[config.mk]
export PLATFORM = ihp-sg13g2
export DESIGN_NAME = ifid_pipe_reg_flat
export DESIGN_NICKNAME = d
export VERILOG_FILES = /design/src/rtl/ifid_pkg.sv /design/src/rtl/ifid_pipe_reg_if.sv /design/src/rtl/pipe_skid_slot.sv /design/src/rtl/ifid_pipe_reg.sv /design/src/flat_wrapper.sv
export SDC_FILE = /design/constraint.sdc
export NUM_CORES = 1
export LEC_CHECK = 0
export BUFFER_PORTS_ARGS = -buffer_cell sg13g2_buf_2
export CAP_MARGIN = 20
export CORE_UTILIZATION = 45
export DETAILED_ROUTE_END_ITERATION = 6
export GPL_TIMING_DRIVEN = 0
export PLACE_DENSITY = 0.77
export SLEW_MARGIN = 20
export SYNTH_ARGS = -nofsm -noshare
export SYNTH_HDL_FRONTEND = slang
export SYNTH_SLANG_ARGS = --single-unit
export TNS_END_PERCENT = 20
[constraint.sdc]
create_clock -name clk -period 3.8 [get_ports clk]
set_clock_uncertainty 0.1 [all_clocks]
set_input_delay 0.19 -clock clk [delete_from_list [all_inputs] [get_ports clk]]
set_output_delay 0.19 -clock clk [all_outputs]
set_load 0.005 [all_outputs]
[src/rtl/ifid_pkg.sv]
// Shared types and constants for the IF/ID pipeline register and its slot registers.
// Combinational only: constants, types and a state-decode helper.
package ifid_pkg;

    localparam int          IFID_XLEN      = 32;
    localparam logic [31:0] IFID_NOP_INSTR = 32'h0000_0000;

    typedef enum logic [1:0] {
        ST_EMPTY = 2'd0,
        ST_ONE   = 2'd1,
        ST_TWO   = 2'd2
    } ifid_state_e;

    typedef struct packed {
        logic [IFID_XLEN-1:0] instr;
        logic [IFID_XLEN-1:0] pc;
        logic                 valid;
    } ifid_slot_t;

    // Occupancy is fully described by the two slot valid bits.
    function automatic ifid_state_e slot_state(input logic main_vld, input logic skid_vld);
        if (!main_vld)
            return ST_EMPTY;
        return skid_vld ? ST_TWO : ST_ONE;
    endfunction

endpackage

[src/rtl/ifid_pipe_reg_if.sv]
// Fetch-to-decode bundle: fetch data in, hazard controls in, decode data out.
// master = fetch/hazard side, slave = the IF/ID register.
interface ifid_pipe_reg_if
    import ifid_pkg::*;
#(
    parameter int XLEN = IFID_XLEN
);
    logic [XLEN-1:0] instr_in;
    logic [XLEN-1:0] pc_in;
    logic            valid_in;
    logic            in_ready;
    logic            stall;
    logic            flush;
    logic [XLEN-1:0] instr_out;
    logic [XLEN-1:0] pc_out;
    logic            valid_out;

    modport master (
        output instr_in, pc_in, valid_in, stall, flush,
        input  in_ready, instr_out, pc_out, valid_out
    );

    modport slave (
        input  instr_in, pc_in, valid_in, stall, flush,
        output in_ready, instr_out, pc_out, valid_out
    );

endinterface

[src/rtl/pipe_skid_slot.sv]
// One {instr, pc, valid} register with clear (priority) and load; otherwise holds.
// Latency 1 cycle; no backpressure of its own, the caller decides when to load.
module pipe_skid_slot
    import ifid_pkg::*;
#(
    parameter int              XLEN      = IFID_XLEN,
    parameter logic [XLEN-1:0] NOP_INSTR = XLEN'(IFID_NOP_INSTR)
) (
    input  logic            clk,
    input  logic            reset,
    input  logic            load,
    input  logic            clear,
    input  logic [XLEN-1:0] instr_d,
    input  logic [XLEN-1:0] pc_d,
    input  logic            valid_d,
    output logic [XLEN-1:0] instr_q,
    output logic [XLEN-1:0] pc_q,
    output logic            valid_q
);

    always_ff @(posedge clk or posedge reset) begin
        if (reset) begin
            instr_q <= NOP_INSTR;
            pc_q    <= '0;
            valid_q <= 1'b0;
        end else if (clear) begin
            instr_q <= NOP_INSTR;
            pc_q    <= '0;
            valid_q <= 1'b0;
        end else if (load) begin
            instr_q <= instr_d;
            pc_q    <= pc_d;
            valid_q <= valid_d;
        end
    end

endmodule

[src/rtl/ifid_pipe_reg.sv]
// IF/ID register with one-entry skid, flush-to-bubble and saturating stall counter.
// Latency 1 cycle (skidded entries wait for the first unstalled edge); in_ready drops while the skid is full.
module ifid_pipe_reg
    import ifid_pkg::*;
#(
    parameter int              XLEN      = IFID_XLEN,
    parameter logic [XLEN-1:0] NOP_INSTR = XLEN'(IFID_NOP_INSTR),
    parameter int              CNT_W     = 16
) (
    input  logic              clk,
    input  logic              reset,
    ifid_pipe_reg_if.slave    bus,
    output logic [CNT_W-1:0]  stall_cnt
);

    logic [XLEN-1:0] main_instr, main_pc, skid_instr, skid_pc;
    logic            main_vld, skid_vld;

    logic [XLEN-1:0] main_instr_d, main_pc_d;
    logic            main_vld_d;
    logic            main_load, main_clr, skid_load, skid_clr;
    logic            accept;
    ifid_state_e     state;

    always_comb begin
        main_instr_d = bus.instr_in;
        main_pc_d    = bus.pc_in;
        main_vld_d   = 1'b1;
        main_load    = 1'b0;
        main_clr     = 1'b0;
        skid_load    = 1'b0;
        skid_clr     = 1'b0;
        state        = slot_state(main_vld, skid_vld);
        accept       = bus.valid_in && !skid_vld;

        if (bus.flush) begin
            main_clr = 1'b1;
            skid_clr = 1'b1;
        end else if (!bus.stall) begin
            main_load = 1'b1;
            case (state)
                ST_TWO: begin
                    main_instr_d = skid_instr;
                    main_pc_d    = skid_pc;
                    skid_clr     = 1'b1;
                end
                default: begin
                    // Nothing to advance: decode sees a bubble that keeps the last PC.
                    if (!accept) begin
                        main_instr_d = NOP_INSTR;
                        main_pc_d    = main_pc;
                        main_vld_d   = 1'b0;
                    end
                end
            endcase
        end else begin
            case (state)
                ST_EMPTY: main_load = accept;
                ST_ONE:   skid_load = accept;
                default:  ;
            endcase
        end
    end

    pipe_skid_slot #(.XLEN(XLEN), .NOP_INSTR(NOP_INSTR)) u_main (
        .clk     (clk),
        .reset   (reset),
        .load    (main_load),
        .clear   (main_clr),
        .instr_d (main_instr_d),
        .pc_d    (main_pc_d),
        .valid_d (main_vld_d),
        .instr_q (main_instr),
        .pc_q    (main_pc),
        .valid_q (main_vld)
    );

    pipe_skid_slot #(.XLEN(XLEN), .NOP_INSTR(NOP_INSTR)) u_skid (
        .clk     (clk),
        .reset   (reset),
        .load    (skid_load),
        .clear   (skid_clr),
        .instr_d (bus.instr_in),
        .pc_d    (bus.pc_in),
        .valid_d (1'b1),
        .instr_q (skid_instr),
        .pc_q    (skid_pc),
        .valid_q (skid_vld)
    );

    // Counts decode-stall cycles on real instructions; flush does not touch it.
    always_ff @(posedge clk or posedge reset) begin
        if (reset)
            stall_cnt <= '0;
        else if (bus.stall && main_vld && (stall_cnt != '1))
            stall_cnt <= stall_cnt + 1'b1;
    end

    assign bus.instr_out = main_instr;
    assign bus.pc_out    = main_pc;
    assign bus.valid_out = main_vld;
    assign bus.in_ready  = !skid_vld;

endmodule

[src/flat_wrapper.sv]
// flat-port wrapper written by rule: the top's interface ports become plain ports
module ifid_pipe_reg_flat import ifid_pkg::*;
#(
    parameter int              XLEN      = IFID_XLEN,
    parameter logic [XLEN-1:0] NOP_INSTR = XLEN'(IFID_NOP_INSTR),
    parameter int              CNT_W     = 16
)
  (clk, reset, stall_cnt, bus_instr_in, bus_pc_in, bus_valid_in, bus_stall, bus_flush, bus_in_ready, bus_instr_out, bus_pc_out, bus_valid_out);
  ifid_pipe_reg_if #(.XLEN(XLEN)) bus_i ();
  input  logic clk;
  input  logic reset;
  output logic [CNT_W-1:0] stall_cnt;
  input wire logic [$bits(bus_i.instr_in)-1:0] bus_instr_in;
  input wire logic [$bits(bus_i.pc_in)-1:0] bus_pc_in;
  input wire logic [$bits(bus_i.valid_in)-1:0] bus_valid_in;
  input wire logic [$bits(bus_i.stall)-1:0] bus_stall;
  input wire logic [$bits(bus_i.flush)-1:0] bus_flush;
  output wire logic [$bits(bus_i.in_ready)-1:0] bus_in_ready;
  output wire logic [$bits(bus_i.instr_out)-1:0] bus_instr_out;
  output wire logic [$bits(bus_i.pc_out)-1:0] bus_pc_out;
  output wire logic [$bits(bus_i.valid_out)-1:0] bus_valid_out;
  assign bus_i.instr_in = bus_instr_in;
  assign bus_i.pc_in = bus_pc_in;
  assign bus_i.valid_in = bus_valid_in;
  assign bus_i.stall = bus_stall;
  assign bus_i.flush = bus_flush;
  assign bus_in_ready = bus_i.in_ready;
  assign bus_instr_out = bus_i.instr_out;
  assign bus_pc_out = bus_i.pc_out;
  assign bus_valid_out = bus_i.valid_out;
  ifid_pipe_reg #(.XLEN(XLEN), .NOP_INSTR(NOP_INSTR), .CNT_W(CNT_W)) u_core (.clk(clk), .reset(reset), .bus(bus_i), .stall_cnt(stall_cnt));
endmodule
==> results.txt, run 1 <==
Hold Path Class - input port to flip-flop
CP required - 3930 ps
initial antenna violation count - 0
r2r startpoint - u_core.u_main.valid_q$_DFFE_PP0P_
Root Driver - buf_8
Resize count post-CTS - 0
f_max - 497 MHz
Synth Instances - 676
Die X - 198 um
VDD IR max - 2.39 mV
nets@finish - 1092
largest net degree at the start of global routing - 17
Reg2Reg Capture Point - u_core.u_main.instr_q[21]$_DFFE_PP0P_
post-CTS setup buffers - 0
Clock Latency Late Sink - 370 ps
Pleak - 0.717 uW
CP Launch Type - flip-flop
top cells by area, synth - dfrbpq_1 60%, nand2_1 10%, a21oi_1 8.5%, a22oi_1 5.7%, o21ai_1 2.7%
IO Count - 151
Initial Utilization - 46.5%
Critical Path Fanout Max - 8
Warnings, synthesis - 1
RSZ-0062 raised after global routing - false
max-fanout violation count - 1
die area - 39300 um2
global route overflow - 0
worst-margin pin slew - 323 ps
TritonCTS Buffers - 49
crit-path cells - buf_16 -> buf_1 -> nand3b_1 -> nor2_1 -> buf_4 -> buf_1 -> buf_4 -> buf_1 -> a22oi_1 -> a21oi_1
most used cell, CP - buf_1
num rows - 42
DP HPWL - 21900 um
Clock H-tree levels - 5
Worst-path clk slew - 30 ps
post-synthesis register bit count - 146
Antenna Cells - 0
top cell type's share of synthesized area - 59.6%
max cap viols - 0
fin. max-slew vios - 0
Cell Pwr Density - 267 nW/um2
final wirelength - 30000 um
via count - 6297
failing checks - fanout limit
top-count cell post-synth - nand2_1
cell taking the most area after synthesis - dfrbpq_1
Sink Count - 146
syn avg cell area - 17.8 um2
register area share after synthesis - 59.6%
first-pass GRT wire length - 46300 um
setup_tns - 0 ps
cell area after technology mapping - 12000 um2
ys flop type - dfrbpq_1
die height - 198 um
Period minus WS final - 2010 ps
CP endpoint kind - flip-flop
Final setup viols - 0
Cell Area, Placed - 13900 um2
Rel. slew slack - 87.1%
Remaining DRCs - 0
vias per inst - 6.08
min-delay src - bus_flush
CP Class - flip-flop to flip-flop
Tot Pwr - 4430 uW
worst hold endpoint - u_core.u_main.instr_q[29]$_DFFE_PP0P_
Top Family by Delay on Critical Path - buffers and inverters
first-pass iteration count of the detailed router - 4
Hold Path Depth - 4
Arr. time, crit path - 2140 ps
vias in the first global route - 6495
worst reg2reg path depth - 10
share of layout cells above drive strength 1 - 23.7%
Final Cell Area - 16600 um2
Post-DRT Antenna Nets - 0
fin crit share - 52.9%
TritonCTS clock tree - done
DRT iter0 DRCs - 391
CP peak stage delay - 270 ps
Area Overhead vs Synth - 38.3%
IO Port Bufs - 149
crit path max-delay cell type - buf_1
Total GRT Usage - 10.3%
Clock Tree Buf Depth - 3
R2R setup slack - 1790 ps
syn nets - 745
synth cell count leaders - 167 x nand2_1, 146 x dfrbpq_1, 113 x a21oi_1
Synth cell types - 31
Hold Fails Final Rpt - 0
status - finished with violations
core area - 25800 um2
Well Taps - 0
CP bufs+invs - 6
wire per inst - 29.0 um
Placer Congestion - 0.508
# hold bufs at CTS - 66
==> sequential cells by signal, summed over array words and instances, names as in the netlist <==
register	cells
u_core.stall_cnt	16
u_core.u_main.instr_q	32
u_core.u_main.pc_q	32
u_core.u_main.valid_q	1
u_core.u_skid.instr_q	32
u_core.u_skid.pc_q	32
u_core.u_skid.valid_q	1
==> per-layer routing <==
metal	vias up	GRT usage [%]	wire length [um]
Metal5	-	0	0
Metal4	0	0.429	1060
Metal3	149	15.3	12600
Metal2	2957	26.5	16300
Metal1	3191	-	-
==> worst max-delay path by stage <==
stage / start / end / slack, ps / cells after the start
final: u_core.u_main.valid_q$_DFFE_PP0P_ / u_core.u_main.instr_q[21]$_DFFE_PP0P_ / 1790 / 10
after global routing: u_core.u_main.valid_q$_DFFE_PP0P_ / u_core.u_main.pc_q[28]$_DFFE_PP0P_ / 1630 / 10
after floorplan: reset / u_core.stall_cnt[0]$_DFFE_PP0P_ / 810 / 1
after detailed placement: u_core.u_main.valid_q$_DFFE_PP0P_ / u_core.u_main.instr_q[1]$_DFFE_PP0P_ / 1790 / 10
after CTS: u_core.u_main.valid_q$_DFFE_PP0P_ / u_core.u_main.instr_q[1]$_DFFE_PP0P_ / 1790 / 10
after global placement: reset / u_core.u_skid.instr_q[20]$_DFFE_PP0P_ / -200 / 2
==> metrics by stage <==
stage	setup slack, ps	cells	hold WS, ps	utilization, %
global placement	-200	825	171	51.7
detailed placement	1790	906	176	54.0
global route	1630	1035	59.0	64.3
finish	1790	1035	27.6	64.3
floorplan	813	676	170	-
CTS	1790	1035	21.2	64.3
==> cell usage in the layout, fill, tap and decap left out <==
cell and n:
mux2_2 1, nand4_1 4, nand3b_1 1, buf_1 99, nor3_1 32, and2_1 2, nand2_1 167, buf_4 5
xnor2_1 1, a221oi_1 1, nor2b_1 5, inv_1 21, and4_1 1, a21oi_1 113, nand3_1 8, nor3_2 2
or2_1 1, nor2_1 9, a21o_1 2, nand2b_2 1, nor2_2 1, nand2b_1 4, dlygate4sd3_1 66, buf_8 39
mux2_1 4, a22oi_1 63, o21ai_1 36, or3_1 1, buf_2 178, dfrbpq_1 146, buf_16 18, and3_1 3
==> cell families (layout without fill, tap and decap cells) <==
group                  count (synthesis)  after routing  share of synthesized area (%)
multiplexers                           5              5                          0.771
XOR/XNOR                               1              1                          0.121
AND/OR/NAND/NOR                      242            242                           16.1
buffers and inverters                 67            426                           6.14
AO/OA/AOI/OAI                        215            215                           17.3
flip-flops                           146            146                           59.6
==> layout make-up <==
type	instances	area [um2]
Inverter	7	38.1
Sequential cell	146	7150
Timing Repair Buffer	296	3020
Clock inverter	14	76.2
Multi-Input combinational cell	463	4110
Clock buffer	49	1500
Fill cell	1247	9230
Buffer	60	699
==> power breakdown <==
part,switching (uW),internal [uW]
Clock,558,1260
Combinational,176,173
Sequential,49.3,2210
Total,783,3640
==> worst reg2reg max path, stage delays in order (launching register included) <==
cell      delay [ps]
dfrbpq_1         220
buf_16           100
buf_1            160
nand3b_1         180
nor2_1            90
buf_4            110
buf_1            270
buf_4            200
buf_1            170
a22oi_1          140
a21oi_1          130
Note: power is estimated with default switching activity, not from simulation.
==> run 2, diff against run 1 <==
--- a/config.mk
+++ b/config.mk
@@ -10,7 +10,7 @@
 export CORE_UTILIZATION = 45
 export DETAILED_ROUTE_END_ITERATION = 6
 export GPL_TIMING_DRIVEN = 0
-export PLACE_DENSITY = 0.77
+export PLACE_DENSITY = 0.8
 export SLEW_MARGIN = 20
 export SYNTH_ARGS = -nofsm -noshare
 export SYNTH_HDL_FRONTEND = slang
==> constraint.sdc (replaced) <==
create_clock -name clk -period 1.65 [get_ports clk]
set_clock_uncertainty 0.1 [all_clocks]
set_input_delay 0.0825 -clock clk [delete_from_list [all_inputs] [get_ports clk]]
set_output_delay 0.0825 -clock clk [all_outputs]
set_load 0.005 [all_outputs]
==> run 2 against run 1 <==
  * The run still ends with fanout limit unresolved
  * Maximum frequency up 31%
  * Total power up 130%
  * Via count up 3.4%
  * Register-to-register slack worse by 1700 ps
  * Flip-flop and latch count unchanged
  * Final cell count up 0.48%
  * Setup slack worse by 1700 ps
  * Critical endpoint is now u_core.u_skid.instr_q[22]$_DFFE_PP0P_
  * Largest cell class unchanged
  * Largest power group unchanged
==> results.txt, run 2 (same netlist as run 1, synthesis figures left out) <==
status - finished with violations
failing checks - fanout limit
vias in the first global route - 6686
Arr. time, crit path - 1670 ps
most used cell, CP - buf_2
DP HPWL - 21400 um
num rows - 42
DRT iter0 DRCs - 447
fin. max-slew vios - 0
IO Count - 151
TritonCTS clock tree - done
nets@finish - 1097
fin crit share - 93.3%
Total GRT Usage - 10.2%
die height - 198 um
max cap viols - 0
Area Overhead vs Synth - 39.7%
Placer Congestion - 0.502
commonest non-fill, non-tap cell in the layout - buf_2
Post-DRT Antenna Nets - 0
Root Driver - buf_8
Clock Latency Late Sink - 370 ps
CP Class - flip-flop to flip-flop
via count - 6514
Pleak - 0.715 uW
post-place setup slack - -355 ps
crit-path cells - buf_16 -> buf_2 -> nand2_2 -> nor2_1 -> buf_2 -> buf_4 -> buf_2 -> buf_2 -> nand2_1 -> a21oi_1
worst-margin pin slew - 246 ps
f_max - 650 MHz
global route overflow - 0
initial antenna violation count - 0
CP peak stage delay - 220 ps
Antenna Cells - 0
Hold Path Class - input port to asynchronous set/reset pin
RSZ-0062 raised after global routing - true
Tot Pwr - 10200 uW
VDD IR max - 9.01 mV
Hold Worst Slack - 117 ps
share of layout cells above drive strength 1 - 26.8%
worst setup margin - 111 ps
CP endpoint kind - flip-flop
Hold Fails Final Rpt - 0
die area - 39300 um2
placed cell count - 907
commonest cells after routing, fill and taps aside - 204 x buf_2, 165 x nand2_1, 145 x dfrbpq_1
crit path max-delay cell type - dfrbpq_2
CP required - 1780 ps
Clock H-tree levels - 5
CP Launch Type - flip-flop
max-fanout violation count - 1
Well Taps - 0
core area - 25800 um2
Rel. slew slack - 90.2%
Die X - 198 um
first-pass GRT wire length - 46700 um
wire per inst - 28.9 um
Initial Utilization - 46.5%
TritonCTS Buffers - 49
Period minus WS final - 1540 ps
largest net degree at the start of global routing - 17
Final Cell Area - 16800 um2
Sink Count - 146
final wirelength - 30100 um
vias per inst - 6.26
Final Non-Filler Cells - 1040
Cell Area, Placed - 14000 um2
first-pass iteration count of the detailed router - 5
IO Port Bufs - 149
Critical Path Fanout Max - 8
Final setup viols - 0
Cell Pwr Density - 608 nW/um2
Clock Tree Buf Depth - 3
Remaining DRCs - 0
Worst-path clk slew - 30 ps
==> run 2: power by group <==
| part | internal [uW] | switching [uW] | total (uW) |
|---|---|---|---|
| clock network | 2900 | 1260 | 4160 |
| registers | 5100 | 116 | 5210 |
| logic | 409 | 407 | 817 |
==> run 2: final cells by class <==
class | instances | area, um2
sequential | 146 | 7150
buffer | 60 | 699
multi-input combinational | 463 | 4120
clock inverter | 14 | 76.2
inverter | 7 | 43.5
fill | 1207 | 9070
clock buffer | 49 | 1500
timing repair buffer | 301 | 3170
==> run 2: routing by layer <==
layer / vias up / GRT usage [%] / routed length, um
Metal5: - / 0 / 0
Metal1: 3208 / - / -
Metal3: 240 / 15.7 / 12800
Metal2: 3066 / 26.1 / 16000
Metal4: 0 / 0.237 / 1290
==> run 2: path summary, 6_finish.rpt <==
| path | start | endpoint | slack (ps) | cells after the start |
|---|---|---|---|---|
| worst max-delay path | u_core.u_main.valid_q$_DFFE_PP0P_ | u_core.u_skid.instr_q[22]$_DFFE_PP0P_ | 110 | 10 |
| worst min-delay path | reset | u_core.u_skid.instr_q[5]$_DFFE_PP0P_ | 120 | 4 |
| worst max register to register | u_core.u_main.valid_q$_DFFE_PP0P_ | u_core.u_skid.instr_q[22]$_DFFE_PP0P_ | 110 | 10 |
| worst min register to register | u_core.u_main.pc_q[25]$_DFFE_PP0P_ | u_core.u_main.pc_q[25]$_DFFE_PP0P_ | 180 | 2 |
| max in group asynchronous | reset | u_core.u_main.instr_q[9]$_DFFE_PP0P_ | 730 | 6 |
| min in group clk | bus_instr_in[5] | u_core.u_skid.instr_q[5]$_DFFE_PP0P_ | 170 | 4 |
==> run 2: repair_timing <==
| action | in CTS | in global routing |
|---|---|---|
| setup endpoints to repair | 121 | 94 |
| endpoints found under the hold margin | 129 | 0 |
| pin swaps | 0 | 2 |
| resized for setup | 17 | 21 |
| cloned | 0 | 0 |
| hold buffers | 69 | 0 |
| setup buffers | 0 | 1 |
==> run 2: per-stage QoR <==
stage          util [%]  setup TNS [ps]
6_report           64.9               0
5_1_grt            64.9           -9.45
4_1_cts            64.6               0
3_5_place_dp       54.0          -30990
3_3_place_gp       51.7               0
2_1_floorplan         -               0
==> run 2: worst max-delay path, delay by kind of cell, from the launching register on <==
kind	cells	cell delay, ps
AND/OR/NAND/NOR	3	280
flip-flops	1	220
buffers and inverters	6	710
AO/OA/AOI/OAI	1	90
==> run 3, diff against run 2 <==
--- a/config.mk
+++ b/config.mk
@@ -10,7 +10,7 @@
 export CORE_UTILIZATION = 45
 export DETAILED_ROUTE_END_ITERATION = 6
 export GPL_TIMING_DRIVEN = 0
-export PLACE_DENSITY = 0.8
+export PLACE_DENSITY = 0.77
 export SLEW_MARGIN = 20
 export SYNTH_ARGS = -nofsm -noshare
 export SYNTH_HDL_FRONTEND = slang
==> constraint.sdc (replaced) <==
create_clock -name clk -period 1.54 [get_ports clk]
set_clock_uncertainty 0.1 [all_clocks]
set_input_delay 0.077 -clock clk [delete_from_list [all_inputs] [get_ports clk]]
set_output_delay 0.077 -clock clk [all_outputs]
set_load 0.005 [all_outputs]
==> run 3 against run 2 <==
  * The run still ends with fanout limit unresolved
  * Worst hold slack improved by 48 ps
  * Sequential share of layout area decreased by 0.21 points
  * Register-to-register slack got worse by 50 ps
  * Clock-buffer cell count unchanged
  * First-iteration DRC count shrank 0.45%
  * Total power is 7.3% higher
  * Wire length fell by 0.11%
  * Core utilization is 0.32 points higher
  * Critical path type is now input port to flip-flop
==> results.txt, run 3 (same netlist as run 1, synthesis figures left out) <==
failing checks - fanout limit
Arr. time, crit path - 1610 ps
min-delay src - bus_instr_in[10]
num rows - 42
fin crit share - 95.8%
Clock Tree Buf Depth - 3
Well Taps - 0
IO Port Bufs - 149
die area - 39300 um2
Hold Path Class - input port to flip-flop
Sink Count - 146
Antenna Cells - 0
Final Non-Filler Cells - 1039
commonest non-fill, non-tap cell in the layout - buf_2
CP endpoint kind - flip-flop
commonest cells after routing, fill and taps aside - 207 x buf_2, 166 x nand2_1, 145 x dfrbpq_1
worst-margin pin slew - 250 ps
Final setup viols - 0
Area Overhead vs Synth - 40.3%
placed cell count - 905
r2r startpoint - u_core.u_main.valid_q$_DFFE_PP0P_
Remaining DRCs - 0
Cell Pwr Density - 649 nW/um2
Hold Worst Slack - 165 ps
most used cell, CP - buf_4
nets@finish - 1096
status - finished with violations
Hold Path Depth - 4
Clock H-tree levels - 5
global route overflow - 0
fillers - 1218
DRT iter0 DRCs - 445
initial antenna violation count - 0
crit path max-delay cell type - dlygate4sd3_1
max-fanout violation count - 1
vias per inst - 6.10
Initial Utilization - 46.5%
VDD IR max - 28.0 mV
largest net degree at the start of global routing - 17
multi-input combinational cell area - 4120 um2
Total GRT Usage - 10.3%
Post-DRT Antenna Nets - 0
Reg2Reg Capture Point - u_core.u_main.instr_q[4]$_DFFE_PP0P_
DP HPWL - 21700 um
worst hold endpoint - u_core.u_skid.instr_q[10]$_DFFE_PP0P_
R2R setup slack - 60 ps
Placer Congestion - 0.515
TritonCTS Buffers - 49
CP bufs+invs - 8
Root Driver - buf_8
Rel. slew slack - 90.0%
core area - 25800 um2
first-pass GRT wire length - 46500 um
Die X - 198 um
CP required - 1680 ps
via count - 6339
wire per inst - 28.9 um
final wirelength - 30000 um
Hold Fails Final Rpt - 0
share of layout cells above drive strength 1 - 28.0%
die height - 198 um
Worst-path clk slew - 20 ps
Pleak - 0.711 uW
IO Count - 151
Critical Path Fanout Max - 8
Period minus WS final - 1480 ps
CP Launch Type - input port
setup_tns - 0 ps
f_max - 678 MHz
TritonCTS clock tree - done
vias in the first global route - 6609
fin. max-slew vios - 0
worst reg2reg path depth - 11
CP Class - input port to flip-flop
Seq. cell area - 7150 um2
max cap viols - 0
crit-path cells - dlygate4sd3_1 -> buf_16 -> buf_2 -> nand3b_1 -> buf_2 -> nor2_2 -> buf_4 -> buf_8 -> buf_4 -> buf_4 -> a22oi_1 -> a21oi_1
first-pass iteration count of the detailed router - 4
Clock Latency Late Sink - 370 ps
CP peak stage delay - 420 ps
Top Family by Delay on Critical Path - buffers and inverters
## run 3: changes by cell type in the layout (fill, tap and decap cells not counted)
cell and delta:
buf_1 -13, buf_4 +7, buf_2 +3, buf_8 +2, nand2_1 +1, nand2_2 -1
nor2_1 -1, nor2_2 +1
## run 3: final cells by class
cell class,count,share of cell area [%]
Inverter,7,0.259
Timing Repair Buffer,300,19.3
Buffer,60,4.17
Multi-Input combinational cell,463,24.5
Clock inverter,14,0.452
Sequential cell,146,42.5
Clock buffer,49,8.93
## run 3: through the flow
stage | util [%] | setup WS (ps) | total power [uW] | instance area, um2
2_1_floorplan | - | 377 | 5940 | 12000
3_3_place_gp | 51.7 | 116 | 6310 | 13400
3_5_place_dp | 54.0 | -435 | 6370 | 13900
4_1_cts | 64.8 | 1.25 | 11000 | 16700
5_1_grt | 65.2 | -15.6 | 11300 | 16800
6_report | 65.2 | 64.9 | 10900 | 16800
## run 3: worst register-to-register path, stage delays in order, from the launching register on
cell and delay, ps:
dfrbpq_2 200, buf_16 80, buf_4 100, nand3b_1 110, buf_2 100, nor2_2 50
buf_4 100, buf_8 90, buf_4 110, buf_4 110, a22oi_1 100, a21oi_1 100
## run 3: worst max-delay path by stage
stage	start	to	slack, ps	cells after the start
5_1_grt	u_core.u_main.valid_q$_DFFE_PP0P_	u_core.u_skid.pc_q[18]$_DFFE_PP0P_	-20	10
2_1_floorplan	u_core.u_main.valid_q$_DFFE_PP0P_	u_core.stall_cnt[14]$_DFFE_PP0P_	380	5
4_1_cts	u_core.u_main.valid_q$_DFFE_PP0P_	u_core.u_skid.instr_q[16]$_DFFE_PP0P_	1	10
3_3_place_gp	reset	u_core.u_main.instr_q[22]$_DFFE_PP0P_	120	2
3_5_place_dp	u_core.u_main.valid_q$_DFFE_PP0P_	u_core.u_main.instr_q[11]$_DFFE_PP0P_	-440	10
6_report	bus_stall	u_core.u_main.instr_q[4]$_DFFE_PP0P_	60	12
## run 3: power breakdown
part	total, uW	internal (uW)	switching [uW]
logic	880	443	437
registers	5590	5460	125
clock network	4470	3100	1370
## run 3: timing repair
action,in CTS,in global routing
endpoints found under the hold margin,129,0
endpoints found under the setup margin,124,105
hold buffers,69,0
pin swaps,1,3
gates resized for setup,34,27
setup buffers,1,1
cloned,0,0
## run 3: metal layers
layer   wire (um)  global-route usage (%)
Metal3      13000                    15.9
Metal4       1220                   0.259
Metal5          0                       0
Metal2      15800                    26.1
